<file path="config.mk">
export PLATFORM = ihp-sg13g2
export DESIGN_NAME = html_char_stream
export DESIGN_NICKNAME = d
export VERILOG_FILES = /design/src/rtl/html_char_stream.sv
export SDC_FILE = /design/constraint.sdc
export NUM_CORES = 1
export LEC_CHECK = 0
export ABC_CLOCK_PERIOD_IN_PS = 1300
export BUFFER_PORTS_ARGS = -buffer_cell sg13g2_buf_2
export CORE_UTILIZATION = 55
export CTS_CLUSTER_DIAMETER = 200
export DETAILED_ROUTE_END_ITERATION = 6
export HOLD_SLACK_MARGIN = 0.03
export PLACE_DENSITY = 0.89
export REMOVE_ABC_BUFFERS = 1
export SETUP_SLACK_MARGIN = 0.4
export SKIP_LAST_GASP = 1
export SYNTH_ARGS = -nofsm -noshare
export SYNTH_HDL_FRONTEND = slang
export SYNTH_SLANG_ARGS = --single-unit
</file>
<file path="constraint.sdc">
create_clock -name clock -period 1.3 [get_ports clock]
set_input_delay 0.065 -clock clock [delete_from_list [all_inputs] [get_ports clock]]
set_output_delay 0.065 -clock clock [all_outputs]
set_load 0.1 [all_outputs]
</file>
<file path="src/rtl/html_char_stream.sv">
// Memory-backed character source for element_parser: fetches one byte per
// next_char request from a 1-cycle-latency byte memory and flags end of stream.
`ifndef CHAR_BITES
`define CHAR_BITES 8
`endif

module html_char_stream #(
   parameter int ADDR_WIDTH = 10,
   parameter int START_ADDR = 0,
   parameter int MAX_LEN    = 1023
) (
   input  logic                    clock,
   input  logic                    reset,
   input  logic                    next_char,
   input  logic [`CHAR_BITES-1:0]  mem_data,
   output logic                    mem_rd,
   output logic [ADDR_WIDTH-1:0]   mem_addr,
   output logic [`CHAR_BITES-1:0]  char,
   output logic                    char_valid,
   output logic                    has_finished,
   output logic [ADDR_WIDTH:0]     char_count
);

   // state | meaning
   // IDLE  | waiting for a rising request
   // FETCH | read strobe on the bus, memory samples it this edge
   // WAIT  | read data present on mem_data
   // HOLD  | char delivered, waiting for the request to drop
   // DONE  | end of stream, frozen until reset
   localparam logic [2:0] S_IDLE  = 3'd0;
   localparam logic [2:0] S_FETCH = 3'd1;
   localparam logic [2:0] S_WAIT  = 3'd2;
   localparam logic [2:0] S_HOLD  = 3'd3;
   localparam logic [2:0] S_DONE  = 3'd4;

   localparam logic [ADDR_WIDTH:0]   MAX_CNT   = (ADDR_WIDTH+1)'(MAX_LEN);
   localparam logic [ADDR_WIDTH-1:0] START_VAL = ADDR_WIDTH'(START_ADDR);

   logic [2:0] state;

   always_ff @(posedge clock) begin
      if (reset) begin
         state        <= S_IDLE;
         mem_rd       <= 1'b0;
         mem_addr     <= START_VAL;
         char         <= '0;
         char_valid   <= 1'b0;
         has_finished <= 1'b0;
         char_count   <= '0;
      end else begin
         case (state)
            S_IDLE: begin
               if (next_char) begin
                  if (char_count >= MAX_CNT) begin
                     has_finished <= 1'b1;
                     state        <= S_DONE;
                  end else begin
                     mem_rd <= 1'b1;
                     state  <= S_FETCH;
                  end
               end
            end
            S_FETCH: begin
               mem_rd <= 1'b0;
               state  <= S_WAIT;
            end
            S_WAIT: begin
               // A NUL terminates the document and is never delivered.
               if (mem_data == '0) begin
                  has_finished <= 1'b1;
                  state        <= S_DONE;
               end else begin
                  char       <= mem_data;
                  char_valid <= 1'b1;
                  char_count <= char_count + (ADDR_WIDTH+1)'(1);
                  mem_addr   <= mem_addr + ADDR_WIDTH'(1);
                  state      <= S_HOLD;
               end
            end
            S_HOLD: begin
               if (!next_char) begin
                  char_valid <= 1'b0;
                  state      <= S_IDLE;
               end
            end
            S_DONE: begin
               mem_rd <= 1'b0;
            end
            default: begin
               mem_rd <= 1'b0;
               state  <= S_IDLE;
            end
         endcase
      end
   end

endmodule

</file>
# == Yosys cells after proc, flatten, opt, wreduce, memory -nomap -nowiden ==
# Index checks and enable logic that the tools add are counted.
# op_classes
eq_ne,10
n_reduce_logical,10
bitwise_logic,3
n_shift,0
div,0
mux,15
mul,0
magnitude_cmp,1
addsub,2
# op_table
operator,count
one-hot mux 3 bit (5 select lines),1
two-way mux 3 bit,4
"!= test 2 bit, second input constant",6
"adder 11 x 1 -> 11 bit, second input constant",1
"greater-or-equal comparator 11 x 10 -> 1 bit, second input constant",1
"adder 10 x 1 -> 10 bit, second input constant",1
AND reduction 3 bit,3
zero test 8 bit,1
two-way mux 1 bit,7
"equality test 3 x 2 -> 1 bit, second input constant",2
one-hot mux 1 bit (2 select lines),3
AND reduction 4 bit,1
nonzero test 2 bit,2
"equality test 3 x 1 -> 1 bit, second input constant",1
"equality test 3 bit, second input constant",1
zero test 3 bit,1
inverter 1 bit,3
AND reduction 2 bit,1
OR reduction 2 bit,1
# word_totals
register_bits,35
wordCells,48
output_inout_bits,32
mem_bits_rw,0
memories,0
latch_bits,0
input_bits,11
romBits,0

# == Logic depth before layout (Yosys ltp) ==
# Gate-level depths: netlist of run 1.
# logic_depth
ltp_word,4
mapped_depth,6

# == Worst setup path after synthesis of run 1 ==
# No wires, ideal clock.
# synth_path
kind,register -> register
start,reg char_count[1]
end,reg char_count[10]
setup_time_ps,122
path_slack_ps,-128
required_ps,1178
stages_incl_launch_ff,6
synth_period_minus_slack_ps,1428
n_path_buf,1
arrival_ps,1306
cell_sequence,dfrbpq_1 nand4_1 or4_1 buf_4 nor4_2 mux2_1
# synth_via
elab_chain_len,1
# synth_rtl
element,line,source
"start, declared",21,output logic [ADDR_WIDTH:0] char_count
"start signal, assigned",75,char_count <= char_count + (ADDR_WIDTH+1)'(1);
adder 11 x 1 -> 11 bit,75,
# No other way between the ends.
# A chain may end at the register's enable or synchronous reset.

# == Final worst setup path of run 1 ==
# layout_path
start,reg char_count[3]
end,reg char_count[9]
# The elaborated chain is that of the path after synthesis.

==> results of run 1 <==
synthesized netlist by cell type (2+ instances only):
cell,n
inv_1,11
dfrbpq_1,35
buf_8,2
nand3_1,5
o21ai_1,18
nand2_1,14
nor2_1,25
buf_2,4
nor3_1,9
nor2b_1,17
a21oi_1,16
nand4_1,6
mux2_1,17
nor4_2,4
and3_1,2
buf_1,6
nor4_1,6
a221oi_1,3
path summary, 6_finish.rpt:
| path | startpoint | to | cells after the start |
|---|---|---|---|
| max | char_count[3] | char_count[9] | 6 |
| min | mem_data[4] | char[4] | 3 |
| max reg2reg | char_count[3] | char_count[9] | 6 |
| min reg2reg | mem_rd | mem_rd | 2 |
worst reg2reg max path, stage by stage, from the launching register on:
cell and delay [ns]:
dfrbpq_2 0.19, nand4_1 0.18, or4_1 0.23, buf_8 0.10, buf_1 0.09, nor3_2 0.08
mux2_1 0.18
sequential cells by signal, summed over array words and instances, names as in the netlist:
name and count:
char 8, char_valid 1, has_finished 1, mem_addr 10
state 3, mem_rd 1, char_count 11
final cells by class:
type                    count  share of cell area
clock inverters             5             0.00545
repair buffers             99               0.199
multi-input cells         151               0.358
inverters                  11              0.0124
flip-flops and latches     35               0.348
tie cells                  35              0.0509
clock buffers               9              0.0262
logic make-up (layout without fill, tap and decap cells):
logic type,after synthesis,after routing
simple gates,97,97
other cells,1,35
mux,17,17
buf+inv,24,124
compound gates,37,37
flops,35,35
layer usage:
metal	track usage	up-vias	share of wire
Metal3	0.123	160	0.38
Metal4	0.00958	0	0.12
Metal1	-	990	-
Metal5	0	-	0
Metal2	0.269	1007	0.50
through the flow:
stage	setup TNS (ns)	cell area, sq um	hold slack (ns)	cells	utilization
floorplan	-0.889	3610	0.118	232	-
detailed placement	0	4150	0.251	293	0.692
finish	0	4990	0.0476	345	0.834
global placement	0	4150	0.249	293	0.692
global route	0	4990	0.0348	345	0.834
CTS	0	4800	0.0316	332	0.801
where the power goes:
group | switching (mW) | internal (mW)
clock network | 0.291 | 0.266
registers | 0.0268 | 1.53
logic | 0.334 | 0.159
what timing repair did:
action                                 4_1_cts  5_1_grt
pin swaps                                   31       13
hold buffers                                 3        4
resized for setup                           52       13
setup endpoints to repair                   33       35
setup buffers                               22        9
endpoints found under the hold margin        3        4
==> out/qor.txt, run 1 <==
synthesized area -> 3500 sq um
slowest stage cell, crit path -> or4_1
commonest cells after routing, fill and taps aside -> 50 x buf_2, 35 x tiehi, 33 x buf_1
via count -> 2,157
Rows -> 20
Vias/cell -> 6.25
Yosys cell types -> 29
Wirelength per Cell -> 28.1 um
TritonCTS clock tree -> built
Worst path max stage delay -> 0.23 ns
chip width -> 115 um
Max H-tree Level -> 3
Initial Utilization -> 0.585
Root Driver -> buf_4
vias in the first global route -> 2,012
DRC -> 0
final worst slack -> 0.147 ns
Seq cells post-synth -> 35
GRT Residual Overflow -> 0
Metal4 WL post-DR -> 1130 um
HP Class -> in -> reg
power per cell area -> 521 nW/um^2
commonest non-fill, non-tap cell in the layout -> buf_2
clk_skew -> 0.0101 ns
final net count -> 353
FILL cells -> 187
worst skew pair latency -> 0.22 ns
Gate Count Post-Synth -> 211
worst ir drop on vdd -> 8.07 mV
total of max-cap violations -> 0
CTS buffer count -> 9
outcome -> finished, final reports clean
number of port buffers -> 42
number of hold violations in the final report -> 0
sequential share of the synthesized area -> 0.490
LEAKAGE -> 106 nW
Tot Pwr -> 2.60 mW
RD Place Congestion -> 0.510
Warnings, synthesis -> 1
CP Class -> reg -> reg
CP Max Fanout -> 5
IO Pins -> 43
Metal2 WL -> 4890 um
core area -> 5990 sq um
antenna fix cells -> 0
first-pass GRT wire length -> 13,600 um
Detailed Place HPWL -> 5040 um
post-synthesis mux area share -> 0.0881
crit-path cells -> nand4_1 -> or4_1 -> buf_8 -> buf_1 -> nor3_2 -> mux2_1
fraction of the mapped netlist area in simple logic gates -> 0.262
Final Max Slew Viols -> 0
R2R setup slack -> 0.15 ns
Clock transition at path regs -> 0.05 ns
largest net degree at the start of global routing -> 9
critical path's top delay family -> simple AND/OR/NAND/NOR gates
GR Util All Layers -> 0.0954
Setup Viol. Count Final -> 0
initial drt markers -> 269
pre-CTS setup slack -> 0.126 ns
Primary FF master, synth -> dfrbpq_1
Compound-Gate Fraction of Synth Area -> 0.101
synth top area cells -> dfrbpq_1 49%, mux2_1 8.8%, nor2_1 5.2%, o21ai_1 4.7%, nor2b_1 4.4%
Syn Area/Cell -> 16.6 sq um
Multi-input gate area -> 1790 sq um
antenna violation net count after detailed routing -> 0
Worst setup SP type -> register
CP Data Arrival Time -> 1.26 ns
pins over their fanout limit -> 0
crit path buf inv count -> 2
total wire length -> 9690 um
initial antenna violation count -> 0
die area -> 13,200 sq um
Critical Path End Type -> register
main combinational cell family by area after synthesis -> simple AND/OR/NAND/NOR gates
share of Yosys cell area claimed by the top area cell type -> 0.490
relative slew slack -> 0.891
Die H -> 115 um
crit path time final -> 1.15 ns
Req. time, crit path -> 1.40 ns
CTS max path bufs -> 2
share of cells above drive strength 1 -> 0.362
fin crit share -> 0.887
clock sinks -> 35
routed wl Metal3 -> 3680 um
tap cells -> 0
maximum clock frequency -> 0.867 GHz
RSZ-0062 raised after global routing -> yes
drt first pass iters -> 4
Slew @ Worst Pin -> 0.274 ns
Layout area overhead -> 42.7%
Reg area -> 1740 sq um
XOR/XNOR Fraction of Synth Area -> 0
leading area contributor after synthesis -> dfrbpq_1
Power figures use the tool's default switching activity.
==> inputs of run 2 (changes only) <==
--- a/config.mk
+++ b/config.mk
@@ -5,7 +5,7 @@
 export SDC_FILE = /design/constraint.sdc
 export NUM_CORES = 1
 export LEC_CHECK = 0
-export ABC_CLOCK_PERIOD_IN_PS = 1300
+export ABC_CLOCK_PERIOD_IN_PS = 1150
 export BUFFER_PORTS_ARGS = -buffer_cell sg13g2_buf_2
 export CORE_UTILIZATION = 55
 export CTS_CLUSTER_DIAMETER = 200
==> constraint.sdc (replaced) <==
create_clock -name clock -period 1.15 [get_ports clock]
set_input_delay 0.0575 -clock clock [delete_from_list [all_inputs] [get_ports clock]]
set_output_delay 0.0575 -clock clock [all_outputs]
set_load 0.1 [all_outputs]
==> run 2 against run 1 <==
Routed wire length is 16% higher. Combinational power grew 21%. Count of clock-buffer cells in the layout unchanged. Cell area is 4.9% higher. The flow now finishes with violations (negative setup slack). Worst hold slack improved by 0.031 ns. Sequential power up 14%. Die area unchanged.
==> out/qor.txt, run 2 (synthesized netlist as in run 1, its figures left out) <==
outcome -> finished, violations left
failing checks -> negative setup slack
clk_skew -> 0.00896 ns
register with the most flip-flops -> char_count
tap cells -> 0
share of cells above drive strength 1 -> 0.346
IO Pins -> 43
Critical Path End Type -> register
CP Max Fanout -> 4
antenna fix cells -> 0
worst ir drop on vdd -> 4.71 mV
clock share of power -> 0.210
Reg area -> 1730 sq um
initial antenna violation count -> 0
Clock transition at path regs -> 0.05 ns
largest registers -> char_count x11, mem_addr x10, char x8
final worst slack -> -0.00944 ns
chip width -> 115 um
Setup Viol. Count Final -> 1
final net count -> 358
Net Sw Frac -> 0.251
Root Driver -> buf_4
Crit. Startpoint -> char_count[0]
clock sinks -> 35
Vias/cell -> 6.67
FILL cells -> 162
Seq pwr share -> 0.590
total wire length -> 11,200 um
Rows -> 20
relative slew slack -> 0.889
RSZ-0062 raised after global routing -> yes
crit path time final -> 1.16 ns
internal power -> 2.23 mW
Largest register FFs -> 11
maximum clock frequency -> 0.862 GHz
first-pass GRT wire length -> 14,700 um
power per cell area -> 568 nW/um^2
total of max-cap violations -> 0
drt first pass iters -> 4
Req. time, crit path -> 1.26 ns
initial drt markers -> 252
Max H-tree Level -> 3
antenna violation net count after detailed routing -> 0
Wirelength per Cell -> 32.1 um
CTS buffer count -> 9
Initial Utilization -> 0.585
TritonCTS clock tree -> built
via count -> 2,334
HP Class -> in -> reg
GR Util All Layers -> 0.105
Comb power frac -> 0.200
Critical R2R Launch -> char_count[0]
largest net degree at the start of global routing -> 9
TNS Setup -> -0.00944 ns
core area -> 5990 sq um
fin crit share -> 1.01
commonest non-fill, non-tap cell in the layout -> tiehi
Hold Crit Start -> next_char
hold slack final -> 0.0787 ns
RD Place Congestion -> 0.508
worst skew pair latency -> 0.23 ns
die area -> 13,200 sq um
commonest cells after routing, fill and taps aside -> 35 x tiehi, 32 x buf_2, 32 x buf_1
Worst setup SP type -> register
CP Data Arrival Time -> 1.27 ns
Slew @ Worst Pin -> 0.278 ns
Final Max Slew Viols -> 0
GRT Residual Overflow -> 0
number of port buffers -> 42
sw power -> 0.747 mW
Multi-input gate area -> 1760 sq um
number of hold violations in the final report -> 0
LEAKAGE -> 99.9 nW
CTS max path bufs -> 2
CP Class -> reg -> reg
pins over their fanout limit -> 0
Detailed Place HPWL -> 5360 um
Die H -> 115 um
DRC -> 0
Layout area overhead -> 49.7%
vias in the first global route -> 2,134
[run 2: path summary, 6_finish.rpt]
check,end,slack (ns),depth (start not counted)
setup reg to reg,char_count[8],-0.009,5
setup / recovery,char_count[8],-0.009,5
hold / removal,state[1],0.08,3
hold reg to reg,char[4],0.32,2
[run 2: timing repair]
action	4_1_cts	5_1_grt
hold endpoints to repair	7	1
pin swaps	19	10
gates resized for setup	59	37
setup endpoints to repair	44	59
setup buffers	19	6
hold buffers	7	1
[run 2: worst max-delay path: stages (launching register included)]
cell and delay (ns):
dfrbpq_1 0.20, nand4_1 0.16, or4_1 0.21, buf_4 0.11, nor4_2 0.15, mux2_1 0.20
[run 2: area by class of cell]
| type | instances | share of cell area |
|---|---|---|
| Timing Repair Buffer | 104 | 0.243 |
| Multi-Input combinational cell | 151 | 0.336 |
| Clock buffer | 9 | 0.0249 |
| Clock inverter | 5 | 0.00519 |
| Inverter | 11 | 0.0125 |
| Sequential cell | 35 | 0.330 |
| Tie cell | 35 | 0.0485 |
[run 2: per-stage QoR]
stage	util	worst slack (ns)	instance area, sq um	power [mW]	instances
final	0.875	-0.00944	5240	2.98	350
after CTS	0.834	0.0828	4990	2.86	343
after global placement	0.705	0.0806	4220	2.17	303
after global routing	0.875	-0.0378	5240	3.05	350
after floorplan	-	-0.297	3610	2.04	232
after detailed placement	0.705	0.0217	4220	2.17	303
[run 2: layer usage]
metal   GRT usage  vias up  routed length, um  part of all wire
Metal5          0        -                 14            0.0012
Metal4     0.0180        3               1610              0.14
Metal3      0.132      214               3990              0.36
Metal2      0.291     1120               5630              0.50
Metal1          -      997                  -                 -
[run 2: power groups by stage]
stage | logic, mW | registers [mW] | clock network, mW
floorplan | 0.119 | 1.93 | 0
global placement | 0.399 | 1.77 | 0
detailed placement | 0.406 | 1.77 | 0
CTS | 0.520 | 1.75 | 0.594
global route | 0.629 | 1.76 | 0.665
finish | 0.596 | 1.76 | 0.626
